### config.mk
export PLATFORM = asap7
export DESIGN_NAME = lif_tdm_array
export DESIGN_NICKNAME = d
export VERILOG_FILES = /design/src/rtl/lif_pkg.sv /design/src/rtl/lif_core.sv /design/src/rtl/lif_tdm_array.sv
export SDC_FILE = /design/constraint.sdc
export NUM_CORES = 1
export LEC_CHECK = 0
export ABC_CLOCK_PERIOD_IN_PS = 1820
export BUFFER_PORTS_ARGS = -buffer_cell BUFx2_ASAP7_75t_R
export CAP_MARGIN = 10
export CORE_MARGIN = 3
export CORE_UTILIZATION = 64
export CORNER = WC
export DETAILED_ROUTE_END_ITERATION = 10
export GPL_ROUTABILITY_DRIVEN = 1
export PLACE_DENSITY_LB_ADDON = 0.08
export SLEW_MARGIN = 30
export SYNTH_ARGS = -nofsm -noshare
export SYNTH_HDL_FRONTEND = slang
export SYNTH_SLANG_ARGS = --single-unit
### constraint.sdc
# times in ps, capacitances in fF
create_clock -name clk -period 1820 [get_ports clk]
set_clock_uncertainty 20 [all_clocks]
set_input_delay 91 -clock clk [delete_from_list [all_inputs] [get_ports clk]]
set_output_delay 91 -clock clk [all_outputs]
set_load 1 [all_outputs]
### src/rtl/lif_pkg.sv
// lif_pkg: shared constants and helpers for the time-multiplexed LIF array.
//   DEF_* : default parameter values for lif_tdm_array / lif_core
//   SAT_W : working width of the saturating adder helper
//   sat_add(a, b, w) : a + b clamped to 2^w-1 (w < SAT_W)
package lif_pkg;

   localparam int DEF_N_NEURONS  = 4;
   localparam int DEF_WIDTH      = 8;
   localparam int DEF_THRESHOLD  = 200;
   localparam int DEF_LEAK_SHIFT = 1;
   localparam int DEF_REFRAC     = 2;
   localparam int SAT_W          = 32;

   function automatic logic [SAT_W-1:0] sat_add(input logic [SAT_W-1:0] a,
                                                input logic [SAT_W-1:0] b,
                                                input int unsigned      w);
      logic [SAT_W:0] sum;
      logic [SAT_W:0] lim;
      sum = {1'b0, a} + {1'b0, b};
      lim = ({{SAT_W{1'b0}}, 1'b1} << w) - {{SAT_W{1'b0}}, 1'b1};
      if (sum > lim) begin
         return lim[SAT_W-1:0];
      end
      return sum[SAT_W-1:0];
   endfunction

endpackage

### src/rtl/lif_core.sv
// lif_core: combinational leaky integrate-and-fire update for one neuron.
//   cur         : selected input current
//   state       : current membrane state
//   refrac      : remaining refractory sweeps
//   next_state  : membrane state after this update
//   next_refrac : refractory count after this update
//   spike       : neuron fired on this update
module lif_core
   import lif_pkg::*;
#(
   parameter int WIDTH      = DEF_WIDTH,
   parameter int THRESHOLD  = DEF_THRESHOLD,
   parameter int LEAK_SHIFT = DEF_LEAK_SHIFT,
   parameter int REFRAC     = DEF_REFRAC,
   parameter int RW         = 2
) (
   input  logic [WIDTH-1:0] cur,
   input  logic [WIDTH-1:0] state,
   input  logic [RW-1:0]    refrac,
   output logic [WIDTH-1:0] next_state,
   output logic [RW-1:0]    next_refrac,
   output logic             spike
);

   logic [WIDTH-1:0] leaked;
   logic [SAT_W-1:0] sum;

   always_comb begin
      leaked      = state >> LEAK_SHIFT;
      sum         = sat_add(SAT_W'(cur), SAT_W'(leaked), WIDTH);
      next_state  = leaked;
      next_refrac = refrac;
      spike       = 1'b0;
      if (refrac != '0) begin
         // refractory: leak only, input ignored
         next_refrac = refrac - RW'(1);
      end else if (sum >= SAT_W'(THRESHOLD)) begin
         next_state  = '0;
         next_refrac = RW'(REFRAC);
         spike       = 1'b1;
      end else begin
         // sum is already clamped to 2^WIDTH-1, so the upper bits are zero
         next_state = sum[WIDTH-1:0];
      end
   end

endmodule

### src/rtl/lif_tdm_array.sv
// lif_tdm_array: N leaky integrate-and-fire neurons sharing one update
// datapath; one neuron is updated per enabled clock (sweep = N cycles).
//   clk, rst     : clock, asynchronous active-high reset
//   en           : advance the sweep; all registers hold when low
//   ext_current  : per-neuron external current, slice [i*WIDTH +: WIDTH]
//   chain_mask   : bit i (i>=1) selects neuron i-1's previous-sweep state as input
//   spikes       : spike vector of the last completed sweep
//   spike_valid  : one-cycle pulse when spikes updates
//   state_out    : live membrane states, slice [i*WIDTH +: WIDTH]
module lif_tdm_array
   import lif_pkg::*;
#(
   parameter int N_NEURONS  = DEF_N_NEURONS,
   parameter int WIDTH      = DEF_WIDTH,
   parameter int THRESHOLD  = DEF_THRESHOLD,
   parameter int LEAK_SHIFT = DEF_LEAK_SHIFT,
   parameter int REFRAC     = DEF_REFRAC
) (
   input  logic                       clk,
   input  logic                       rst,
   input  logic                       en,
   input  logic [N_NEURONS*WIDTH-1:0] ext_current,
   input  logic [N_NEURONS-1:0]       chain_mask,
   output logic [N_NEURONS-1:0]       spikes,
   output logic                       spike_valid,
   output logic [N_NEURONS*WIDTH-1:0] state_out
);

   localparam int IW = $clog2(N_NEURONS);
   localparam int RW = (REFRAC > 0) ? $clog2(REFRAC + 1) : 1;
   localparam logic [IW-1:0] LAST = IW'(N_NEURONS - 1);

   logic [IW-1:0]    idx_q, idx_d;
   logic [WIDTH-1:0] state_q     [N_NEURONS];
   logic [WIDTH-1:0] state_d     [N_NEURONS];
   logic [RW-1:0]    refrac_q    [N_NEURONS];
   logic [RW-1:0]    refrac_d    [N_NEURONS];
   logic [WIDTH-1:0] ext_snap_q  [N_NEURONS];
   logic [WIDTH-1:0] ext_snap_d  [N_NEURONS];
   logic [WIDTH-1:0] prev_snap_q [N_NEURONS];
   logic [WIDTH-1:0] prev_snap_d [N_NEURONS];
   logic [N_NEURONS-1:0] mask_snap_q, mask_snap_d;
   logic [N_NEURONS-1:0] spk_acc_q, spk_acc_d;
   logic [N_NEURONS-1:0] spikes_q, spikes_d;
   logic                 spike_valid_q, spike_valid_d;

   logic [WIDTH-1:0] cur;
   logic [WIDTH-1:0] core_state;
   logic [RW-1:0]    core_refrac;
   logic             core_spike;

   // Neuron 0 is processed in the same cycle the snapshot is taken, so it
   // reads the live input; it never chains.
   always_comb begin
      if (idx_q == '0) begin
         cur = ext_current[WIDTH-1:0];
      end else if (mask_snap_q[idx_q]) begin
         cur = prev_snap_q[idx_q - IW'(1)];
      end else begin
         cur = ext_snap_q[idx_q];
      end
   end

   lif_core #(
      .WIDTH      (WIDTH),
      .THRESHOLD  (THRESHOLD),
      .LEAK_SHIFT (LEAK_SHIFT),
      .REFRAC     (REFRAC),
      .RW         (RW)
   ) u_core (
      .cur         (cur),
      .state       (state_q[idx_q]),
      .refrac      (refrac_q[idx_q]),
      .next_state  (core_state),
      .next_refrac (core_refrac),
      .spike       (core_spike)
   );

   always_comb begin
      idx_d         = idx_q;
      state_d       = state_q;
      refrac_d      = refrac_q;
      ext_snap_d    = ext_snap_q;
      prev_snap_d   = prev_snap_q;
      mask_snap_d   = mask_snap_q;
      spk_acc_d     = spk_acc_q;
      spikes_d      = spikes_q;
      spike_valid_d = 1'b0;
      if (en) begin
         state_d[idx_q]   = core_state;
         refrac_d[idx_q]  = core_refrac;
         spk_acc_d[idx_q] = core_spike;
         if (idx_q == '0) begin
            for (int unsigned i = 0; i < N_NEURONS; i++) begin
               ext_snap_d[i] = ext_current[i*WIDTH +: WIDTH];
            end
            mask_snap_d = chain_mask;
            prev_snap_d = state_q;
         end
         if (idx_q == LAST) begin
            spikes_d      = spk_acc_d;
            spike_valid_d = 1'b1;
            idx_d         = '0;
         end else begin
            idx_d = idx_q + IW'(1);
         end
      end
   end

   always_ff @(posedge clk or posedge rst) begin
      if (rst) begin
         idx_q <= '0;
         for (int unsigned i = 0; i < N_NEURONS; i++) begin
            state_q[i]     <= '0;
            refrac_q[i]    <= '0;
            ext_snap_q[i]  <= '0;
            prev_snap_q[i] <= '0;
         end
         mask_snap_q   <= '0;
         spk_acc_q     <= '0;
         spikes_q      <= '0;
         spike_valid_q <= 1'b0;
      end else begin
         idx_q         <= idx_d;
         state_q       <= state_d;
         refrac_q      <= refrac_d;
         ext_snap_q    <= ext_snap_d;
         prev_snap_q   <= prev_snap_d;
         mask_snap_q   <= mask_snap_d;
         spk_acc_q     <= spk_acc_d;
         spikes_q      <= spikes_d;
         spike_valid_q <= spike_valid_d;
      end
   end

   always_comb begin
      state_out = '0;
      for (int unsigned i = 0; i < N_NEURONS; i++) begin
         state_out[i*WIDTH +: WIDTH] = state_q[i];
      end
   end

   assign spikes      = spikes_q;
   assign spike_valid = spike_valid_q;

endmodule

==> qor.log, run 1 <==
[routing] M4 Wirelength 221 um
[logic_synthesis] number of storage elements in the synthesis netlist 105
[critical_path] kind of cell adding the most delay to the critical path compound AO/OA/AOI/OAI gates
[logic_synthesis] fraction of synthesis flops using an asynchronous set or reset pin 1.000
[clocking] largest buffer count on any clock path 2
[logic_synthesis] post-synthesis cell count 656
[flow_run] count of max-cap constraint violations 0
[logic_synthesis] average cell area after synthesis 0.1417 um^2
[floorplanning] horizontal extent of the die 18.05 um
[sta] highest achievable clock rate 0.9836 GHz
[critical_path] startpoint type of the worst setup path flop
[routing] average wire length per cell after detail routing 2.236 um
[clocking] depth of the CTS H-tree 3
[placement] cell area after placement 102.4 um^2
[grt] GRT Overall Usage 0.07618
[grt] GRT Residual Overflow 0
[clocking] CTS tree done
[clocking] clock sink count 105
[logic_synthesis] share of Yosys cell area claimed by the top area cell type 0.4282
[routing] M2 wire length 655 um
[grt] pin count of the biggest net entering global routing 87
[critical_path] arrival time of the worst setup path 1073 ps
[logic_synthesis] fraction of the yosys area taken by sequential cells 0.4282
[critical_path] delay of the slowest critical-path stage 108 ps
[sta] relative max-transition margin 0.3017
[critical_path] required time of the critical path 1877 ps
[sta] part of the cycle the worst path needs 0.5586
[cells_and_area] layout cell share with drive strength beyond 1 0.3866
[grt] wire length of the first global-routing pass 3.218 mm
[placement] Final Wtd Congestion 0.5666
[logic_synthesis] most area-consuming cells after synthesis DFFASRHQNx1_ASAP7_75t_R, NAND2x1_ASAP7_75t_R, OA21x2_ASAP7_75t_R, AND2x2_ASAP7_75t_R, AO21x1_ASAP7_75t_R
[routing] Pre-antenna DRT Iters 4
[critical_path] setup slack of the most critical reg-to-reg path 803 ps
[routing] via count normalized by instance count 7.250
[run_status] status complete, no violations
[critical_path] cell at the slowest stage of the critical path DFFASRHQNx1_ASAP7_75t_R
[cells_and_area] Nets 886
[critical_path] Buf/Inv on CP 3
[clocking] Post-CTS Resized 0
[logic_synthesis] Yosys cell types 41
[critical_path] maximum net fanout on the critical path 33
[clocking] Clock Tree Root BUFx4_ASAP7_75t_R
[placement] number of buffers inserted by port buffering 75
[logic_synthesis] most instantiated flip-flop cell in the synthesis netlist DFFASRHQNx1_ASAP7_75t_R
[cells_and_area] growth of design area from synthesis to finish 17.16%
[logic_synthesis] library cell occupying the most area in the post-synthesis netlist DFFASRHQNx1_ASAP7_75t_R
[cells_and_area] antenna diode instance count 0
[cells_and_area] final instance count without filler cells 937
[clocking] insertion delay of the later-clocked pin in the worst-skew pair 103 ps
[sta] number of pins exceeding their max-slew limit in the final report 0
[placement] number of cells after detailed placement 881
[floorplanning] Rows 43
[hold_path] HP Class in2reg
[routing] Post-DRT Antenna Nets 0
[sta] setup violators final 0
[placement] estimated wirelength of the detail-placed design 1.498 mm
[sta] setup total negative slack 0 ps
[floorplanning] number of placed I/O pins 76
[routing] detailed-route wire length 2.095 mm
[sta] setup repair after global routing missed its margin no
[routing] violation count after the first detailed-routing iteration 166
[floorplanning] chip height 18.05 um
[routing] M3 WL post-DR 1.073 mm
[sta] number of hold violations in the final report 0
[floorplanning] full die area 325.8 um^2
[floorplanning] initial core utilization 0.6678
[clocking] clock-pin transition on the worst setup and hold timing paths 50 ps
[routing] Post-route DRC 0
[sta] worst slew pin tran 223.5 ps
[routing] vias 6793
[critical_path] Critical Path, Cell by Cell BUFx5 > BUFx16f > AND2x2 > AOI211x1 > OR5x1 > AND4x1 > FAx1 > INVx1 > OA21x2 > AO221x1 > AO21x1 > XNOR2x2 > AND3x4 > AOI211x1 > AND2x2 > AO21x1
[clocking] clock buffers created by TritonCTS 9
[critical_path] category of the critical setup timing path reg2reg
[grt] number of global-route vias before repair 6347
[logic_synthesis] Synthesis Warnings 1
[cells_and_area] Filler Cells Inserted 663
[floorplanning] standard cell core area 139.2 um^2
[critical_path] critical path capture point type flop
[clocking] setup bufs post-CTS 0
[sta] time the final worst path needs with I/O delays and setup 1017 ps
[cells_and_area] Design Area, Final 108.9 um^2
[clocking] Post-CTS Hold Buffers 31
[logic_synthesis] summed instance area of the synthesized netlist 92.95 um^2
final timing paths:
path / start / to / cells past startpoint
max reg2reg: idx_q[0] / spk_acc_q[0] / 16
max in group asynchronous: rst / state_out[4] / 4
min: ext_current[27] / ext_snap_q[3] / 4
max: idx_q[0] / spk_acc_q[0] / 16
min reg2reg: ext_snap_q[6] / ext_snap_q[6] / 1
min in group asynchronous: rst / ext_snap_q[6] / 3
area by class of cell:
class | count | area (um^2) | share of cell area
Tie cell | 105 | 4.593 | 0.04217
Timing Repair Buffer | 121 | 10.03 | 0.09211
Clock buffer | 10 | 1.123 | 0.01031
Inverter | 71 | 3.193 | 0.02932
Clock inverter | 6 | 1.341 | 0.01232
Multi-Input combinational cell | 433 | 46.31 | 0.4252
Sequential cell | 105 | 39.80 | 0.3655
Tap cell | 86 | 2.508 | 0.02303
worst reg2reg max path: cells and delay by family (launching register included):
| family | cells | stage delay [ps] |
|---|---|---|
| adders and majority gates | 1 | 44 |
| buffers and inverters | 3 | 144 |
| xor gates and xnor gates | 1 | 57 |
| AOI/OAI and AO/OA | 6 | 312 |
| and+or+nand+nor | 5 | 307 |
| DFF | 1 | 108 |
cell usage after synthesis (all sizes together) (2+ instances only):
cell	number
MAJ	4
AO22	2
OR4	5
AO31	5
AND3	16
OA21	72
XOR2	3
OAI22	3
OR3	11
BUF	46
OA31	3
AOI22	22
OA211	23
OA22	3
AND2	42
XNOR2	5
INV	71
OR2	17
AO221	9
DFFASRHQN	105
NOR2	27
AO21	42
AOI21	10
NAND2	87
OR5	2
AO211	8
AOI211	5
cell usage in the layout (no fill, tap or decap), types with 10 or more instances in the layout:
| master | n |
|---|---|
| BUFx2_ASAP7_75t_R | 109 |
| DFFASRHQNx1_ASAP7_75t_R | 105 |
| TIEHIx1_ASAP7_75t_R | 105 |
| NAND2x1_ASAP7_75t_R | 87 |
| OA21x2_ASAP7_75t_R | 72 |
| INVx1_ASAP7_75t_R | 67 |
| AND2x2_ASAP7_75t_R | 42 |
| AO21x1_ASAP7_75t_R | 42 |
| NOR2x1_ASAP7_75t_R | 27 |
| OA211x2_ASAP7_75t_R | 23 |
| AOI22x1_ASAP7_75t_R | 22 |
| OR2x2_ASAP7_75t_R | 17 |
| AND3x1_ASAP7_75t_R | 14 |
| OR3x1_ASAP7_75t_R | 11 |
| AOI21x1_ASAP7_75t_R | 10 |
| BUFx4_ASAP7_75t_R | 10 |
logic make-up after synthesis:
| family | synth area share |
|---|---|
| AND/OR/NAND/NOR | 0.2022 |
| buffers and inverters | 0.07310 |
| other | 0.0004706 |
| adder cells (fa/ha/maj) | 0.007843 |
| AO/OA/AOI/OAI | 0.2744 |
| flip-flops | 0.4282 |
| XOR/XNOR | 0.01380 |
registers in the layout, summed over array words and instances (netlist names):
register / count
spk_acc_q: 3
idx_q: 2
state_out: 32
mask_snap_q: 4
spikes: 4
refrac_q: 8
prev_snap_q: 24
spike_valid: 1
ext_snap_q: 27
per-stage QoR:
step | utilization | hold WS (ps) | setup slack (ps)
after floorplan | - | 59.16 | 976.8
after global routing | 0.7824 | 11.09 | 768.5
final | 0.7824 | 16.56 | 803.3
after CTS | 0.7697 | 0.4260 | 781.6
after detailed placement | 0.7358 | 62.87 | 791.3
after global placement | 0.7356 | 63.20 | 811.9
layer usage:
| metal | vias up | share of wire | track usage |
|---|---|---|---|
| M1 | 2484 | - | - |
| M2 | 3791 | 0.31 | 0.1535 |
| M3 | 455 | 0.51 | 0.1592 |
| M4 | 63 | 0.11 | 0.02392 |
| M5 | 0 | 0.069 | 0.03451 |
| M6 | 0 | 0 | 0 |
| M7 | - | 0 | 0 |
Power of run 1 is left out: the tool's default activity adds up to more than one toggle a clock period on the data nets, which glitch-free logic cannot reach.
==> run 2, diff against run 1 <==
Settings changed: ABC_AREA set to 1, ABC_CLOCK_PERIOD_IN_PS 1820 to 990, CORE_UTILIZATION 64 to 60.
Clock period 1820 ps to 990 ps, I/O delays scaled along.
==> run 2 against run 1 <==
First-iteration DRC count decreased by 27%. Via count rose by 2.7%. Sequential share of layout area decreased by 1.6 points. Worst hold slack worse by 12 ps. Critical path depth is 2 higher. Cell area increased by 4.6%.
==> qor.log, run 2 <==
[logic_synthesis] Synthesis Warnings 1
[hold_path] HP Class in2reg
[grt] GRT Residual Overflow 0
[logic_synthesis] fraction of synthesis flops using an asynchronous set or reset pin 1.000
[grt] number of global-route vias before repair 6494
[sta] relative max-transition margin 0.2947
[clocking] clock buffers created by TritonCTS 9
[critical_path] critical path capture point type flop
[routing] Pre-antenna DRT Iters 4
[logic_synthesis] fraction of the yosys area taken by sequential cells 0.4193
[placement] Final Wtd Congestion 0.6039
[critical_path] category of the critical setup timing path reg2reg
[critical_path] arrival time of the worst setup path 956 ps
[clocking] largest buffer count on any clock path 2
[grt] wire length of the first global-routing pass 3.439 mm
[floorplanning] full die area 345.1 um^2
[logic_synthesis] cell with the most instances after synthesis NOR2x1_ASAP7_75t_R
[clocking] depth of the CTS H-tree 3
[sta] number of pins exceeding their max-slew limit in the final report 0
[critical_path] maximum net fanout on the critical path 20
[placement] number of buffers inserted by port buffering 75
[placement] number of cells after detailed placement 948
[logic_synthesis] summed instance area of the synthesized netlist 94.93 um^2
[logic_synthesis] library cell occupying the most area in the post-synthesis netlist DFFASRHQNx1_ASAP7_75t_R
[grt] GRT Overall Usage 0.07762
[clocking] CTS tree done
[logic_synthesis] average cell area after synthesis 0.1358 um^2
[floorplanning] Rows 45
[critical_path] required time of the critical path 1037 ps
[floorplanning] chip height 18.58 um
[cells_and_area] growth of design area from synthesis to finish 20.01%
[logic_synthesis] post-synthesis cell count 699
[routing] Post-route DRC 0
[clocking] Post-CTS Hold Buffers 66
[placement] estimated wirelength of the detail-placed design 1.650 mm
[routing] Post-DRT Antenna Nets 0
[sta] setup violators final 0
[cells_and_area] layout cell share with drive strength beyond 1 0.2487
[placement] cell area after placement 105.4 um^2
[logic_synthesis] number of storage elements in the synthesis netlist 105
[cells_and_area] number of flip-flops in the largest register 32
[floorplanning] initial core utilization 0.6237
[clocking] Post-CTS Resized 0
[clocking] Clock Tree Root BUFx4_ASAP7_75t_R
[sta] number of hold violations in the final report 0
[floorplanning] horizontal extent of the die 18.58 um
[cells_and_area] Nets 988
[cells_and_area] antenna diode instance count 0
[cells_and_area] top library cells by usage in the layout, fill and taps aside BUFx2_ASAP7_75t_R, NOR2x1_ASAP7_75t_R, INVx1_ASAP7_75t_R, DFFASRHQNx1_ASAP7_75t_R, TIEHIx1_ASAP7_75t_R
[routing] violation count after the first detailed-routing iteration 121
[logic_synthesis] most instantiated flip-flop cell in the synthesis netlist DFFASRHQNx1_ASAP7_75t_R
[sta] part of the cycle the worst path needs 0.9179
[logic_synthesis] most common library cells after synthesis NOR2x1_ASAP7_75t_R, INVx1_ASAP7_75t_R, DFFASRHQNx1_ASAP7_75t_R, AOI21x1_ASAP7_75t_R, AO21x1_ASAP7_75t_R
[cells_and_area] final instance count without filler cells 1043
[floorplanning] standard cell core area 152.2 um^2
[routing] average wire length per cell after detail routing 2.144 um
[routing] detailed-route wire length 2.236 mm
[clocking] insertion delay of the later-clocked pin in the worst-skew pair 101 ps
[logic_synthesis] share of Yosys cell area claimed by the top area cell type 0.4193
[critical_path] startpoint type of the worst setup path flop
[routing] via count normalized by instance count 6.689
[logic_synthesis] most area-consuming cells after synthesis DFFASRHQNx1_ASAP7_75t_R, NOR2x1_ASAP7_75t_R, AOI21x1_ASAP7_75t_R, INVx1_ASAP7_75t_R, AO21x1_ASAP7_75t_R
[sta] setup total negative slack 0 ps
[clocking] clock sink count 105
[clocking] clock-pin transition on the worst setup and hold timing paths 49 ps
[flow_run] count of max-cap constraint violations 0
[routing] vias 6977
[sta] highest achievable clock rate 1.100 GHz
[clocking] setup bufs post-CTS 0
[grt] pin count of the biggest net entering global routing 70
[sta] time the final worst path needs with I/O delays and setup 908.7 ps
[sta] worst slew pin tran 225.7 ps
[cells_and_area] most common cell after layout, fill and taps aside BUFx2_ASAP7_75t_R
[floorplanning] number of placed I/O pins 76
[logic_synthesis] Yosys cell types 35
[run_status] status complete, no violations
[sta] setup repair after global routing missed its margin no
[cells_and_area] Design Area, Final 113.9 um^2
## run 2: changes by cell type after synthesis, moves of 11 or more
cell                 before  now
NAND3x1_ASAP7_75t_R       1   12
NAND2x1_ASAP7_75t_R      87   51
OA211x2_ASAP7_75t_R      23    2
NOR2x1_ASAP7_75t_R       27  129
AND2x2_ASAP7_75t_R       42    4
OR2x2_ASAP7_75t_R        17    2
NOR3x1_ASAP7_75t_R        1   13
INVx1_ASAP7_75t_R        69  115
AOI21x1_ASAP7_75t_R      10   66
OA21x2_ASAP7_75t_R       72    9
OAI21x1_ASAP7_75t_R       1   20
AO21x1_ASAP7_75t_R       42   56
## run 2: routing by layer
metal,GRT usage,routed length [um]
M2,0.1658,738
M6,0,0
M3,0.1577,1112
M4,0.03279,305
M5,0.02084,79
M7,0,0
## run 2: worst paths after layout
check | from | endpoint | slack [ps] | cells after the start
max reg2reg | idx_q[0] | state_out[25] | 81 | 18
min reg2reg | prev_snap_q[30] | prev_snap_q[30] | 62 | 1
max in group asynchronous | rst | refrac_q[5] | 763 | 8
min | ext_current[18] | ext_snap_q[10] | 5 | 4
max | idx_q[0] | state_out[25] | 81 | 18
min in group asynchronous | rst | ext_snap_q[23] | 9 | 5
## run 2: final cells by class
| type | count | area [um^2] |
|---|---|---|
| sequential | 105 | 39.80 |
| multi-input combinational | 436 | 46.06 |
| inverter | 122 | 5.642 |
| fill | 784 | 38.29 |
| clock inverter | 6 | 0.9185 |
| tie | 105 | 4.593 |
| tap | 90 | 2.624 |
| clock buffer | 10 | 0.9914 |
| timing repair buffer | 169 | 13.30 |
## run 2: kinds of logic after synthesis
kind of cell / count (synthesis) / synth area share
buffers and inverters: 157 / 0.09507
XOR/XNOR: 11 / 0.01858
adder cells (fa/ha/maj): 1 / 0.002150
flip-flops: 105 / 0.4193
AND/OR/NAND/NOR: 242 / 0.2514
other: 1 / 0.0004608
AO/OA/AOI/OAI: 182 / 0.2130
## run 2: critical path, cell delays in order (launching register included)
cell and delay (ps):
DFFASRHQNx1_ASAP7_75t_R 146, BUFx2_ASAP7_75t_R 107, NOR2x1_ASAP7_75t_R 53, INVx1_ASAP7_75t_R 25, AOI21x1_ASAP7_75t_R 22, NOR2x2_ASAP7_75t_R 47, OAI21x1_ASAP7_75t_R 24, OAI21x1_ASAP7_75t_R 37
NAND2x1_ASAP7_75t_R 27, INVx1_ASAP7_75t_R 31, FAx1_ASAP7_75t_R 45, OAI21x1_ASAP7_75t_R 44, NAND2x1_ASAP7_75t_R 23, XOR2x2_ASAP7_75t_R 47, AOI21x1_ASAP7_75t_R 28, NAND2x2_ASAP7_75t_R 20
AOI21x1_ASAP7_75t_R 47, AOI21x1_ASAP7_75t_R 48, AOI21x1_ASAP7_75t_R 26
## run 2: stage by stage
stage          setup slack (ps)  hold slack (ps)    util
3_5_place_dp              93.89            63.92  0.6925
5_1_grt                   46.06           0.3281  0.7485
6_report                  81.31            4.745  0.7485
2_1_floorplan             207.7            40.09       -
4_1_cts                   86.27           0.1350  0.7367
3_3_place_gp              112.2            63.27  0.6925
Power of run 2 is left out for the same reason.
==> run 3, diff against run 2 <==
Settings changed: ABC_CLOCK_PERIOD_IN_PS 990 to 885, REMOVE_ABC_BUFFERS set to 1.
Clock period 990 ps to 885 ps, I/O delays scaled along.
==> run 3 against run 2 <==
Register-to-register slack worse by 50 ps. Cell area grew 1.6%. Maximum frequency up 6.4%. Core utilization grew 1.2 points. Via count shrank 1.8%. Worst setup slack got worse by 50 ps. Global-route usage is 0.25 points lower. Sequential share of layout area down 0.55 points. Wire length is 3.1% lower. Critical path type unchanged. Largest cell class unchanged. Highest routed layer unchanged.
==> qor.log, run 3 (synthesized netlist as in run 2, its figures left out) <==
[cells_and_area] number of flip-flops in the largest register 32
[placement] number of cells after detailed placement 949
[sta] number of pins exceeding their max-slew limit in the final report 0
[critical_path] number of cells traversed by the worst register-to-register path 18
[clocking] insertion delay of the later-clocked pin in the worst-skew pair 100 ps
[critical_path] cell at the slowest stage of the critical path DFFASRHQNx1_ASAP7_75t_R
[critical_path] maximum net fanout on the critical path 17
[sta] setup violators final 0
[routing] vias 6851
[routing] via count normalized by instance count 6.439
[sta] time the final worst path needs with I/O delays and setup 853.9 ps
[placement] Final Wtd Congestion 0.5917
[run_status] status complete, no violations
[hold_path] HP Class in2reg
[critical_path] cell repeated most along the worst path AOI21x1_ASAP7_75t_R
[grt] GRT Residual Overflow 0
[routing] Post-DRT Antenna Nets 0
[cells_and_area] final core utilization 0.7604
[floorplanning] horizontal extent of the die 18.58 um
[critical_path] Critical Path, Cell by Cell BUFx5 > NOR2x2 > AND2x2 > NOR2x1 > NAND2x1 > OAI21x1 > OAI21x1 > NAND2x1 > INVx1 > FAx1 > OAI21x1 > NAND2x1 > XOR2x2 > AOI21x1 > NAND2x2 > AOI21x1 > AOI21x1 > AOI21x1
[sta] worst slew pin tran 215.0 ps
[critical_path] setup slack of the most critical reg-to-reg path 31 ps
[grt] pin count of the biggest net entering global routing 86
[critical_path] category of the critical setup timing path reg2reg
[cells_and_area] growth of design area from synthesis to finish 21.93%
[cells_and_area] Nets 1010
[sta] highest achievable clock rate 1.171 GHz
[placement] estimated wirelength of the detail-placed design 1.563 mm
[clocking] clock sink count 105
[critical_path] logic depth of the worst setup path including buffers 18
[clocking] clock-pin transition on the worst setup and hold timing paths 44 ps
[routing] violation count after the first detailed-routing iteration 159
[routing] Max Used Layer M5
[cells_and_area] Design Area, Final 115.8 um^2
[sta] setup repair after global routing missed its margin no
[cells_and_area] top library cells by usage in the layout, fill and taps aside BUFx2_ASAP7_75t_R, NOR2x1_ASAP7_75t_R, INVx1_ASAP7_75t_R, DFFASRHQNx1_ASAP7_75t_R, TIEHIx1_ASAP7_75t_R
[sta] relative max-transition margin 0.3281
[flow_run] count of max-cap constraint violations 0
[critical_path] critical path capture point type flop
[cells_and_area] most common cell after layout, fill and taps aside BUFx2_ASAP7_75t_R
[routing] detailed-route wire length 2.166 mm
[grt] GRT Overall Usage 0.07509
[clocking] largest buffer count on any clock path 2
[clocking] Clock Tree Root BUFx4_ASAP7_75t_R
[critical_path] startpoint of the worst register-to-register path idx_q[0]
[grt] wire length of the first global-routing pass 3.324 mm
[critical_path] delay of the slowest critical-path stage 123 ps
[critical_path] arrival time of the worst setup path 899 ps
[grt] number of global-route vias before repair 6515
[cells_and_area] layout cell share with drive strength beyond 1 0.2649
[clocking] CTS tree done
[critical_path] RR Endpoint state_out[26]
[cells_and_area] final instance count without filler cells 1064
[hold_path] Hold Path Origin ext_current[24]
[routing] Pre-antenna DRT Iters 4
[routing] M2 wire length 728 um
[sta] number of hold violations in the final report 0
[placement] number of buffers inserted by port buffering 75
[floorplanning] number of placed I/O pins 76
[floorplanning] full die area 345.1 um^2
[sta] part of the cycle the worst path needs 0.9648
[critical_path] startpoint type of the worst setup path flop
[critical_path] required time of the critical path 930 ps
[clocking] clock buffers created by TritonCTS 9
[floorplanning] chip height 18.58 um
[critical_path] Buf/Inv on CP 2
[placement] cell area after placement 105.6 um^2
[floorplanning] standard cell core area 152.2 um^2
[cells_and_area] antenna diode instance count 0
[routing] M4 Wirelength 263 um
[routing] M3 WL post-DR 1.068 mm
[clocking] depth of the CTS H-tree 3
[floorplanning] Rows 45
[routing] average wire length per cell after detail routing 2.036 um
[routing] Post-route DRC 0
[critical_path] crit path capture state_out[26]
[critical_path] kind of cell adding the most delay to the critical path compound AO/OA/AOI/OAI gates
[floorplanning] initial core utilization 0.6237
[critical_path] worst setup path start idx_q[0]
## run 3: worst min-delay path by stage
stage / end / slack, ps / cells past startpoint
floorplan: ext_snap_q[7] / 35 / 1
global placement: ext_snap_q[2] / 61 / 2
detailed placement: ext_snap_q[5] / 61 / 2
CTS: ext_snap_q[9] / 0.2 / 4
global route: ext_snap_q[0] / 0.5 / 4
finish: ext_snap_q[0] / 6 / 4
## run 3: final cells by class
cell class                      count  area [um^2]
Clock inverter                      4       0.3208
Inverter                          122        5.642
Clock buffer                       11        1.298
Timing Repair Buffer              191        15.41
Sequential cell                   105        39.80
Tap cell                           90        2.624
Multi-Input combinational cell    436        46.06
Fill cell                         806        36.46
Tie cell                          105        4.593
## run 3: layer usage
metal / vias up / GRT usage
M7: - / 0
M2: 3718 / 0.1584
M6: 0 / 0
M4: 60 / 0.02816
M1: 2632 / -
M3: 441 / 0.1508
M5: 0 / 0.02837
## run 3: worst min-delay path, cell delays in order
cell and delay (ps):
BUFx2_ASAP7_75t_R 23, BUFx2_ASAP7_75t_R 26, BUFx2_ASAP7_75t_R 26, AO21x1_ASAP7_75t_R 31
## run 3: what timing repair did
item	4_1_cts	5_1_grt
resized for setup	0	1
setup buffers	0	0
hold buffers	84	8
endpoints found under the hold margin	94	15
endpoints found under the setup margin	0	8
## run 3: per-stage QoR
step                TNS [ps]  hold WS (ps)  setup slack [ps]
global placement           0         60.60             59.05
detailed placement         0         60.93             37.00
finish                     0         6.341             31.13
global route               0        0.4893             2.012
CTS                        0        0.2399             30.11
floorplan             -32565         34.85            -597.6
Power of run 3 is left out for the same reason.
